--- src/rtl/tt_um_mac.sv ---
// tt_um_mac: instruction-driven 6x6 multiply-accumulate engine.
// One 8-bit instruction per clock on ui_in ([7:6] opcode, [5:0] operand).
// The 16-bit result register is presented on uo_out (low) / uio_out (high).
// rst_n keeps its historical name but is a synchronous, active-high reset.
module tt_um_mac (
  input  logic       clk,
  input  logic       rst_n,
  input  logic       ena,
  input  logic [7:0] ui_in,
  input  logic [7:0] uio_in,
  output logic [7:0] uo_out,
  output logic [7:0] uio_out,
  output logic [7:0] uio_oe,
  output logic [7:0] acc_debug,
  output logic [3:0] state_debug
);

  // State codes are visible on state_debug, so they are fixed explicitly.
  typedef enum logic [3:0] {
    ST_IDLE  = 4'd0,
    ST_LOAD  = 4'd1,
    ST_MAC   = 4'd2,
    ST_STORE = 4'd3
  } state_t;

  typedef enum logic [1:0] {
    OP_NOP   = 2'b00,
    OP_LOAD  = 2'b01,
    OP_MAC   = 2'b10,
    OP_STORE = 2'b11
  } opcode_t;

  state_t      state, state_next;
  logic [5:0]  a_reg, a_next;
  logic [15:0] acc, acc_next;
  logic [15:0] res, res_next;

  opcode_t     opcode;
  logic [5:0]  operand;
  logic [11:0] product;

  // uio_in has no function; it is folded into a sink so nothing depends on it.
  logic unused_inputs;
  assign unused_inputs = &{1'b0, uio_in};

  assign opcode  = opcode_t'(ui_in[7:6]);
  assign operand = ui_in[5:0];

  // Unsigned 6x6 multiply; full 12-bit product, no truncation.
  assign product = a_reg * operand;

  // Decode and execute the current instruction into next-register values.
  always_comb begin
    // NOTE: every output of this block gets a default first so that no path
    // leaves a variable unassigned, which would otherwise infer a latch.
    state_next = state;
    a_next     = a_reg;
    acc_next   = acc;
    res_next   = res;

    if (ena) begin
      unique case (opcode)
        OP_NOP: begin
          state_next = ST_IDLE;
        end
        OP_LOAD: begin
          state_next = ST_LOAD;
          a_next     = operand;
        end
        OP_MAC: begin
          state_next = ST_MAC;
          // Wraps modulo 2^16 by construction of the 16-bit sum.
          acc_next   = acc + {4'b0000, product};
        end
        OP_STORE: begin
          state_next = ST_STORE;
          // RES captures the pre-edge accumulator even on store-and-clear.
          res_next   = acc;
          if (operand[0]) acc_next = '0;
        end
        default: begin
          state_next = ST_IDLE;
        end
      endcase
    end
  end

  // State register; synchronous reset has priority over ena and instructions.
  always_ff @(posedge clk) begin
    // NOTE: sequential state uses non-blocking assignments so every register
    // samples the pre-edge values regardless of statement order.
    if (rst_n) begin
      state <= ST_IDLE;
    end else begin
      state <= state_next;
    end
  end

  // Datapath registers: operand A, accumulator and result.
  always_ff @(posedge clk) begin
    if (rst_n) begin
      a_reg <= '0;
      acc   <= '0;
      res   <= '0;
    end else begin
      a_reg <= a_next;
      acc   <= acc_next;
      res   <= res_next;
    end
  end

  // Outputs come straight from registers; no combinational path from ui_in.
  assign uo_out      = res[7:0];
  assign uio_out     = res[15:8];
  assign uio_oe      = 8'hFF;
  assign acc_debug   = acc[7:0];
  assign state_debug = state;

endmodule

--- config.mk ---
export PLATFORM = ihp-sg13g2
export DESIGN_NAME = tt_um_mac
export DESIGN_NICKNAME = d
export VERILOG_FILES = /design/src/rtl/tt_um_mac.sv
export SDC_FILE = /design/constraint.sdc
export NUM_CORES = 1
export LEC_CHECK = 0
export BUFFER_PORTS_ARGS = -buffer_cell sg13g2_buf_2
export CAP_MARGIN = 20
export CORE_ASPECT_RATIO = 0.75
export CORE_MARGIN = 24
export CORE_UTILIZATION = 30
export CTS_BUF_LIST = sg13g2_buf_4 sg13g2_buf_8
export CTS_CLUSTER_DIAMETER = 50
export DETAILED_ROUTE_END_ITERATION = 8
export PLACE_DENSITY = 0.51
export SLEW_MARGIN = 10
export SYNTH_ARGS = -nofsm -noshare
export SYNTH_HDL_FRONTEND = slang
export SYNTH_SLANG_ARGS = --single-unit
--- constraint.sdc ---
create_clock -name clk -period 3.4 [get_ports clk]
set_input_delay 0.68 -clock clk [delete_from_list [all_inputs] [get_ports clk]]
set_output_delay 0.68 -clock clk [all_outputs]
set_load 0.01 [all_outputs]
# After elaboration in Yosys (flattened, before gate mapping)
# Index checks and enable logic that the tools add are counted.
# W data, S select, Z words.
[word_totals]
inputBits = 19
elab_cells = 18
regBits = 42
[classes]
n_mul = 1
n_reduce_logical = 5
n_addsub = 1
n_eq_ne = 4
mux = 3
[ops]
columns = ["op", "n"]
rows = [
  ["$pmux W16 S2", 1],
  ["$add A16 B12 Y16", 1],
  ["$mux W16", 1],
  ["$pmux W4 S4", 1],
  ["$mul A6 B6 Y12", 1],
  ["$eq A2 B2 Y1 const B", 2],
  ["$reduce_and A2 Y1", 2],
  ["$reduce_and A3 Y1", 1],
  ["$eq A2 B1 Y1 const B", 1],
  ["$logic_not A2 Y1", 1],
  ["$ne A2 B2 Y1 const B", 1],
  ["$reduce_bool A2 Y1", 1],
]

# Longest topological paths before layout
# Gate-level depths: netlist of run 1.
[depth]
depth_word = 3
ltp_mapped = 20

# Worst setup path before layout of run 1
# No wires, ideal clock.
[synth_path]
kind = "input to register"
startpoint = "in ui_in[3]"
endpoint = "reg acc[15]"
stages = 17
required_time_ns = 3.278
setup_slack_ns = 0.193
arrival_ns = 3.086
setup_ns = 0.122
cell_sequence = "buf_16 > a22oi_1 > o21ai_1 > xnor2_1 > xnor2_1 > xor2_1 > xor2_1 > a221oi_1 > a221oi_1 > a22oi_1 > buf_2 > nand3_1 > a221oi_1 > a21oi_1 > a21o_1 > a21oi_2 > mux2_1"
[synth_via]
elab_chain_len = 3
[synth_lines]
columns = ["item", "line_no", "rtl"]
rows = [
  ["from (decl)", "9", "input logic [7:0] ui_in,"],
  ["$mul A6 B6 Y12", "50", "assign product = a_reg * operand;"],
  ["$add A16 B12 Y16", "73", "acc_next = acc + {4'b0000, product};"],
  ["$pmux W16 S2", "62", "unique case (opcode)"],
  ["to (signal assigned)", "107", "acc <= acc_next;"],
  ["to (decl)", "35", "logic [15:0] acc, acc_next;"],
]
# No other way between the ends.
# A chain may end at the register's enable or synchronous reset.

# Worst setup path after layout of run 1
# Ends and elaborated chain as after synthesis.

==> flow_summary.ini, run 1 <==
[status]
status = finished clean

[synthesis]
yosysMostFrequentCell = nand2_1
synth-simple-area-share_pct = 30.69
yosysSeqAreaShare_pct = 25.22
netlist_area_mm2 = 0.007769
synth_top_area_cell = dfrbpq_1
syn_area_per_cell_um2 = 11.99
synth_top_area_share_pct = 25.22
muxShareOfSynthArea_pct = 2.102
synth_comb_area_leader = simple AND/OR/NAND/NOR gates
synthCells = 648
synth_top_cells_by_count = 112 x nand2_1, 62 x a21oi_1, 53 x buf_1
synthXorXnorAreaFrac_pct = 9.903
synthFlopType = dfrbpq_1
synth_warnings = 1
netlist_top_cells_area = dfrbpq_1 25%, nand2_1 10%, a21oi_1 7.2%, xnor2_1 6.4%, o21ai_1 6.1%
synth-compound-area-share_pct = 21.80
synth_cell_type_count = 34
ys_seq_elements = 40

[routing]
drtPass1Iterations = 4
antenna_left = 0
metal3_length_um = 8002
avgViaCountPerCell = 5.901
wl_metal4_um = 419
routed_wl_um = 17160
routedWlPerCell_um = 22.28
drt_iter0_markers = 256
vias = 4544
wl_metal2_um = 8733
drt_drc_violations_left = 0

[critical_path]
critPathArrivalTime_ns = 3.26
reg2reg_to = acc[14]
critPathKind = input port to flop
critPathRequiredTime_ns = 3.46
worst-r2r-cell-count = 20
r2r_setup_slack_ns = 0.32
cp-start-kind = input port
crit_path_max_fanout = 8
cp-end-kind = flop
reg2reg_from = a_reg[1]

[layout]
diodes = 0
multiInputGateArea_mm2 = 0.005082
num-fill-cells = 1750
stdcell_area_mm2 = 0.008887
final_core_utilization_pct = 35.16
regArea_mm2 = 0.001960
area_delta_synth_final_pct = 14.39
final_cell_count_no_fill = 770
nets = 791
drive_above_1_share_pct = 10.26

[cts]
cts_sinks = 40
cts-root-buf = buf_8
cts_tree = built
cts_hold_buf = 0
path_clk_slew_ns = 0.03
htreeDepth = 3
clk_path_buf_depth = 2
clk-insertion-delay-late_ns = 0.17
cts_buffers = 9

[power_and_ir_drop]
design_power_total_w = 0.001127
powerDensity_mw_per_mm2 = 126.8
leakage_nw = 1042
max-vdd-ir-drop_mv = 3.097

[worst_hold_path]
worstHoldPathCells = 2
hold_end = res[13]
min_from = res[13]
hold_class = flop to flop

[global_routing]
grt_pass1_vias = 4600
antenna_found_initial = 0
grt_usage_pct = 5.190
grt.overflow.total = 0
grt_pass1_wl_um = 27650
grt_max_degree = 9

[place]
dpl-instance-area_mm2 = 0.008444
place_hpwl_um = 13850
placed_cells = 747
io_buffer_count = 36
place_congestion = 0.4885

[die]
start_util_pct = 30.73
chipHeight_um = 187.4
n_tap_cell = 0
core_region_area_mm2 = 0.02528
die_area_mm2 = 0.04381
die_x_um = 233.8
boundaryPins = 55
rows = 36

[sta]
drv_fanout = 0
setup_violations = 0
slew_headroom_pct = 78.16
slew_violations = 0
fin_crit_ns = 3.201
tightestPinTransition_ns = 0.5476
finClkSkew_ns = 0.003688
min_period_over_period_pct = 94.16
hold_violations = 0
fmax_mhz = 312.4
setup-tns-final_ns = 0

[run]
cap_violations = 0
==> critical path: stages <==
cell and delay, ns:
buf_8 0.06, buf_2 0.12, nand2_1 0.07, xnor2_1 0.15, buf_1 0.10, or2_1 0.11
mux2_2 0.18, and2_1 0.11, a221oi_1 0.22, buf_2 0.14, a21o_1 0.10, a221oi_1 0.10
nor3_2 0.14, nand3_1 0.13, a221oi_1 0.17, buf_2 0.14, a22oi_1 0.10, a21o_1 0.18
a21oi_2 0.09, mux2_1 0.17
==> cell usage in the layout (no fill, tap or decap), types with 20 or more instances in the layout <==
cell type	instances
nand2_1	108
buf_1	81
a21oi_1	59
nor2_1	52
o21ai_1	52
tiehi	48
buf_2	48
dfrbpq_1	40
xnor2_1	34
inv_1	27
a22oi_1	23
nand4_1	20
==> worst max path at each step <==
stage	from	endpoint	slack, ns
2_1_floorplan	ui_in[3]	acc[15]	0.19
3_3_place_gp	ui_in[1]	acc[15]	-0.006
3_5_place_dp	ui_in[4]	acc[15]	-0.1
4_1_cts	ui_in[4]	acc[15]	0.09
5_1_grt	ui_in[1]	acc[13]	-0.007
6_report	ui_in[3]	acc[15]	0.20
==> per-stage QoR <==
stage | setup WS (ns) | hold slack, ns
2_1_floorplan | 0.1927 | 0.2823
3_3_place_gp | -0.005899 | 0.2865
3_5_place_dp | -0.09535 | 0.2926
4_1_cts | 0.09441 | 0.3016
5_1_grt | -0.007087 | 0.3187
6_report | 0.1987 | 0.2974
==> cells by family after synthesis <==
family	count (synthesis)
xor+xnor	53
buf+inv	96
flops	40
mux	9
compound gates	167
simple gates	281
other cells	2
==> power breakdown <==
part / total, W / switching (W) / internal (W)
logic: 0.000151 / 0.0000931 / 0.0000579
registers: 0.000649 / 0.00000486 / 0.000644
clock network: 0.000327 / 0.000132 / 0.000194
total: 0.00113 / 0.000230 / 0.000896
==> cell type report <==
type	instances	share of cell area, %
multi-input combinational	510	57.19
sequential	40	22.05
timing repair buffer	134	12.64
tie	50	4.083
clock buffer	9	2.389
inverter	27	1.654
==> per-layer routing <==
metal	global-route usage, %	vias to the layer above	share of wire [%]
Metal5	0	-	0
Metal4	0	0	2.4
Metal3	9.120	90	47
Metal2	11.88	2040	51
Metal1	-	2414	-
==> repair_timing <==
item / 4_1_cts / 5_1_grt
gates resized for setup: 0 / 26
endpoints found under the setup margin: 0 / 7
setup buffers: 0 / 14
No activity file was read; power rests on OpenSTA's default activity.
==> run 2, diff against run 1 <==
--- a/config.mk
+++ b/config.mk
@@ -9,11 +9,11 @@
 export CAP_MARGIN = 20
 export CORE_ASPECT_RATIO = 0.75
 export CORE_MARGIN = 24
-export CORE_UTILIZATION = 30
-export CTS_BUF_LIST = sg13g2_buf_4 sg13g2_buf_8
+export CORE_UTILIZATION = 55
+export CTS_BUF_LIST = sg13g2_buf_4 sg13g2_buf_8 sg13g2_buf_16
 export CTS_CLUSTER_DIAMETER = 50
 export DETAILED_ROUTE_END_ITERATION = 8
-export PLACE_DENSITY = 0.51
+export PLACE_DENSITY = 0.81
 export SLEW_MARGIN = 10
 export SYNTH_ARGS = -nofsm -noshare
 export SYNTH_HDL_FRONTEND = slang
==> run 2 against run 1 <==
Clock skew rose by 0.0022 ns. Routed wire length fell by 8.8%. Largest cell class unchanged. Cell area fell by 4.1%. Worst hold slack improved by 0.0021 ns.
==> flow_summary.ini, run 2 (synthesis results as in run 1) <==
[status]
status = finished clean

[critical_path]
reg2reg_from = a_reg[1]
cp-end-kind = flop
critPathTopFamily = compound AO/OA/AOI/OAI gates
worst-r2r-cell-count = 19
crit_slowest_cell = xor2_1
critPathArrivalTime_ns = 3.34
critPathKind = input port to flop
r2r_setup_slack_ns = 0.28
cpPeakStageDelay_ns = 0.23
critPathRequiredTime_ns = 3.51
crit_top_cell = a22oi_1
endpoint = acc[15]
crit_path_max_fanout = 8
startpoint = ui_in[3]
path_cells = buf_2 -> a22oi_1 -> o21ai_1 -> xnor2_1 -> xnor2_1 -> xor2_1 -> buf_1 -> mux2_1 -> a221oi_1 -> a221oi_1 -> a22oi_1 -> buf_1 -> nand4_1 -> buf_4 -> a21oi_1 -> a22oi_1 -> a21o_1 -> a21oi_2 -> mux2_1
cp.buffers_inverters = 4
reg2reg_to = acc[15]
cp_num_cells = 19
cp-start-kind = input port

[run]
cap_violations = 0

[routing]
routed_wl_um = 15650
routedWlPerCell_um = 21.00
drtPass1Iterations = 5
drt_iter0_markers = 335
vias = 4494
avgViaCountPerCell = 6.032
antenna_left = 0
drt_drc_violations_left = 0

[power_and_ir_drop]
p_switching_w = 0.0002047
powerDensity_mw_per_mm2 = 117.1
seq_power_share_pct = 64.7
leakage_nw = 336.5
switching_share_pct = 20.52
combPwrFrac_pct = 14.7
power.clock.fraction_pct = 20.6
max-vdd-ir-drop_mv = 2.359
intPower_w = 0.0007926

[cts]
clk_path_buf_depth = 2
cts_buffers = 9
clk-insertion-delay-late_ns = 0.23
cts_hold_buf = 0
cts_tree = built
path_clk_slew_ns = 0.04
htreeDepth = 3
cts-root-buf = buf_4
cts_sinks = 40

[sta]
hold_violations = 0
min_period_over_period_pct = 95.13
tightestPinTransition_ns = 0.4977
setup_violations = 0
setup-tns-final_ns = 0
fin_crit_ns = 3.234
hold-worst-slack_ns = 0.2995
drv_fanout = 0
slew_violations = 0
finClkSkew_ns = 0.005856
fmax_mhz = 309.2
layout_setup_ws_ns = 0.1657
slew_headroom_pct = 80.15

[layout]
diodes = 0
regArea_mm2 = 0.001960
num-fill-cells = 765
multiInputGateArea_mm2 = 0.005044
nets = 766
drive_above_1_share_pct = 8.322
layout_common_cells = 112 x nand2_1, 64 x buf_1, 59 x a21oi_1
final_common_cell = nand2_1
area_delta_synth_final_pct = 9.692

[die]
start_util_pct = 57.79
die_area_mm2 = 0.02796
n_tap_cell = 0
rows = 26
die_x_um = 185.2
boundaryPins = 55
chipHeight_um = 150.9
core_region_area_mm2 = 0.01344

[global_routing]
antenna_found_initial = 0
grt.overflow.total = 0
grt_pass1_vias = 4311
grt_usage_pct = 7.555
grt_max_degree = 9
grt_pass1_wl_um = 25160

[place]
io_buffer_count = 36
place_hpwl_um = 12650
place_ws_ns = -0.1341
place_congestion = 0.5076

[worst_hold_path]
hold_class = flop to flop
run 2: changes by cell type in the layout (fill, tap and decap cells not counted), moves of 4 or more:
cell,delta
buf_1,-17
buf_2,-4
buf_8,-12
nand2_1,+4
nand2_2,-4
buf_4,+8
run 2: area by class of cell:
| cell class | count | area share (%) |
|---|---|---|
| multi-input cells | 510 | 59.19 |
| flip-flops and latches | 40 | 22.99 |
| repair buffers | 109 | 10.30 |
| tie cells | 50 | 4.258 |
| inverters | 27 | 1.724 |
| clock buffers | 9 | 1.533 |
run 2: metal layers:
metal / track usage (%) / routed length [um]
Metal4: 0.1325 / 701
Metal2: 19.21 / 8217
Metal5: 0 / 0
Metal3: 11.79 / 6728
run 2: worst min-delay path, cell delays in order, from the launching register on:
cell	delay (ns)
dfrbpq_1	0.18
nand2_1	0.03
a21oi_1	0.05
run 2: worst min path at each step:
stage / startpoint / to / depth (start not counted)
6_report: res[5] / res[5] / 2
5_1_grt: res[5] / res[5] / 2
4_1_cts: res[11] / res[11] / 2
3_5_place_dp: res[4] / res[4] / 2
3_3_place_gp: res[13] / res[13] / 2
2_1_floorplan: acc[15] / res[15] / 2
run 2: metrics by stage:
step / power, W / cell area (um2) / utilization [%] / instances
finish: 0.0009976 / 8522 / 63.39 / 745
global route: 0.001041 / 8522 / 63.39 / 745
CTS: 0.0009973 / 8392 / 62.42 / 734
detailed placement: 0.0007919 / 8261 / 61.44 / 725
global placement: 0.0007856 / 8261 / 61.44 / 725
floorplan: 0.0007667 / 8118 / - / 696
run 2: power groups by stage:
stage / clock network (W) / registers [W] / logic [W]
global placement: 0 / 0.000654 / 0.000132
CTS: 0.000213 / 0.000645 / 0.000139
floorplan: 0 / 0.000652 / 0.000115
global route: 0.000233 / 0.000645 / 0.000163
finish: 0.000205 / 0.000646 / 0.000147
detailed placement: 0 / 0.000654 / 0.000138
run 2: repair_timing:
action / in CTS / in global routing
resized for setup: 0 / 7
endpoints found under the hold margin: 0 / 0
endpoints found under the setup margin: 0 / 6
setup buffers: 0 / 11
==> run 3, diff against run 2 <==
--- a/config.mk
+++ b/config.mk
@@ -7,13 +7,13 @@
 export LEC_CHECK = 0
 export BUFFER_PORTS_ARGS = -buffer_cell sg13g2_buf_2
 export CAP_MARGIN = 20
-export CORE_ASPECT_RATIO = 0.75
+export CORE_ASPECT_RATIO = 0.9
 export CORE_MARGIN = 24
-export CORE_UTILIZATION = 55
+export CORE_UTILIZATION = 45
 export CTS_BUF_LIST = sg13g2_buf_4 sg13g2_buf_8 sg13g2_buf_16
 export CTS_CLUSTER_DIAMETER = 50
 export DETAILED_ROUTE_END_ITERATION = 8
-export PLACE_DENSITY = 0.81
+export PLACE_DENSITY = 0.69
 export SLEW_MARGIN = 10
 export SYNTH_ARGS = -nofsm -noshare
 export SYNTH_HDL_FRONTEND = slang
==> run 3 against run 2 <==
Die area rose by 15%. Worst hold slack gained 0.00076 ns. Count of clock-buffer cells in the layout unchanged. Register-to-register slack gained 0.07 ns. Critical endpoint unchanged. Global-route usage is 0.84 points lower. Sequential cell count is the same. Critical path depth did not move. Power grew 0.61%. Utilization decreased by 12 points. Routed wire length increased by 0.84%. Combinational power about the same. First-iteration DRC count is 1.2% higher.
==> flow_summary.ini, run 3 (synthesis results as in run 1) <==
[cts]
cts_tree = built
path_clk_slew_ns = 0.05
cts-root-buf = buf_4
htreeDepth = 3
cts_sinks = 40
cts_buffers = 9
clk-insertion-delay-late_ns = 0.23
clk_path_buf_depth = 2

[layout]
drive_above_1_share_pct = 8.289
multiInputGateArea_mm2 = 0.005033
final_cell_count_no_fill = 748
final_common_cell = nand2_1
final_core_utilization_pct = 51.05
nets = 769
diodes = 0
regArea_mm2 = 0.001960
layout_common_cells = 112 x nand2_1, 65 x buf_1, 60 x a21oi_1
area_delta_synth_final_pct = 9.879
num-fill-cells = 1057

[die]
die_area_mm2 = 0.03220
die_x_um = 186.5
boundaryPins = 55
rows = 32
core_region_area_mm2 = 0.01672
start_util_pct = 46.46
n_tap_cell = 0
chipHeight_um = 172.7

[worst_hold_path]
worstHoldPathCells = 2
hold_class = flop to flop
min_from = res[10]
hold_end = res[10]

[sta]
layout_setup_ws_ns = 0.1832
fin_crit_ns = 3.217
hold_violations = 0
min_period_over_period_pct = 94.61
finClkSkew_ns = 0.007935
setup_violations = 0
slew_headroom_pct = 79.00
fmax_mhz = 310.9
hold-worst-slack_ns = 0.3003
tightestPinTransition_ns = 0.5264
slew_violations = 0
drv_fanout = 0

[power_and_ir_drop]
leakage_nw = 529.9
switching_share_pct = 20.91
p_switching_w = 0.0002098
design_power_total_w = 0.001004
combPwrFrac_pct = 14.6
max-vdd-ir-drop_mv = 1.113
intPower_w = 0.0007933
power.clock.fraction_pct = 21.1
seq_power_share_pct = 64.3
powerDensity_mw_per_mm2 = 117.6

[routing]
drt_iter0_markers = 339
antenna_left = 0
avgViaCountPerCell = 6.158
drt_drc_violations_left = 0
drtPass1Iterations = 4
routedWlPerCell_um = 21.09
vias = 4606
routed_wl_um = 15780

[place]
place_ws_ns = -0.1215
io_buffer_count = 36
place_congestion = 0.4832
place_hpwl_um = 12550
placed_cells = 721

[global_routing]
grt_pass1_vias = 4347
grt_max_degree = 9
grt_usage_pct = 6.712
antenna_found_initial = 0
grt.overflow.total = 0
grt_pass1_wl_um = 25750

[critical_path]
path_cells = buf_2 -> a22oi_1 -> o21ai_1 -> xnor2_1 -> xnor2_1 -> buf_1 -> o21ai_1 -> a221oi_1 -> xnor2_1 -> buf_1 -> a21oi_1 -> nor3_2 -> nand3_1 -> a221oi_1 -> buf_2 -> a221oi_1 -> nand2b_1 -> a21oi_2 -> mux2_1
crit_slowest_cell = a221oi_1
reg2reg_to = acc[15]
critPathRequiredTime_ns = 3.52
cp-end-kind = flop
critPathTopFamily = compound AO/OA/AOI/OAI gates
cp.buffers_inverters = 4
cp-start-kind = input port
worst-r2r-cell-count = 19
crit_path_max_fanout = 8
cpPeakStageDelay_ns = 0.21
reg2reg_from = a_reg[1]
critPathKind = input port to flop
critPathArrivalTime_ns = 3.33
r2r_setup_slack_ns = 0.35

[run]
cap_violations = 0

[status]
status = finished clean
[run 3: cell types whose count changed in the layout (fill, tap and decap cells not counted), sizes merged]
cell and change:
buf +3
[run 3: tightest hold or removal path, stage by stage (launching register included)]
cell	delay, ns
dfrbpq_1	0.18
nand2_1	0.03
a21oi_1	0.05
[run 3: how the worst max path moves through the flow]
| stage | startpoint | endpoint | depth (start not counted) |
|---|---|---|---|
| final | ui_in[4] | acc[15] | 19 |
| after global routing | ui_in[4] | acc[15] | 19 |
| after CTS | ui_in[4] | acc[15] | 17 |
| after detailed placement | ui_in[4] | acc[15] | 17 |
| after global placement | ui_in[4] | acc[15] | 17 |
| after floorplan | ui_in[3] | acc[15] | 17 |
[run 3: layer usage]
metal / routed length, um / GRT usage (%) / share of wire (%) / vias to the layer above
Metal1: - / - / - / 2379
Metal4: 894 / 0.1705 / 5.7 / 5
Metal5: 26 / 0 / 0.16 / -
Metal3: 6533 / 9.751 / 41 / 184
Metal2: 8322 / 17.91 / 53 / 2038
[run 3: power groups by stage]
stage | Clock, W | Combinational (W) | Sequential, W
after floorplan | 0 | 0.000115 | 0.000652
after detailed placement | 0 | 0.000137 | 0.000654
after global routing | 0.000241 | 0.000163 | 0.000645
final | 0.000212 | 0.000146 | 0.000646
after CTS | 0.000220 | 0.000138 | 0.000645
after global placement | 0 | 0.000133 | 0.000654
[run 3: through the flow]
stage / setup TNS (ns) / instance area [um2]
4_1_cts: 0 / 8372
3_5_place_dp: -0.3185 / 8241
3_3_place_gp: -0.01639 / 8241
2_1_floorplan: 0 / 8118
5_1_grt: -0.1229 / 8537
6_report: 0 / 8537
[run 3: repair_timing]
action	in CTS	in global routing
setup buffers	0	18
endpoints found under the hold margin	0	0
endpoints found under the setup margin	0	7
gates resized for setup	0	4
hold buffers	0	0
[run 3: cell type report]
type                       instances  area share (%)
timing repair buffer             112           10.58
sequential                        40           22.95
clock buffer                       9           1.530
tie                               50           4.251
multi-input combinational        510           58.96
inverter                          27           1.722
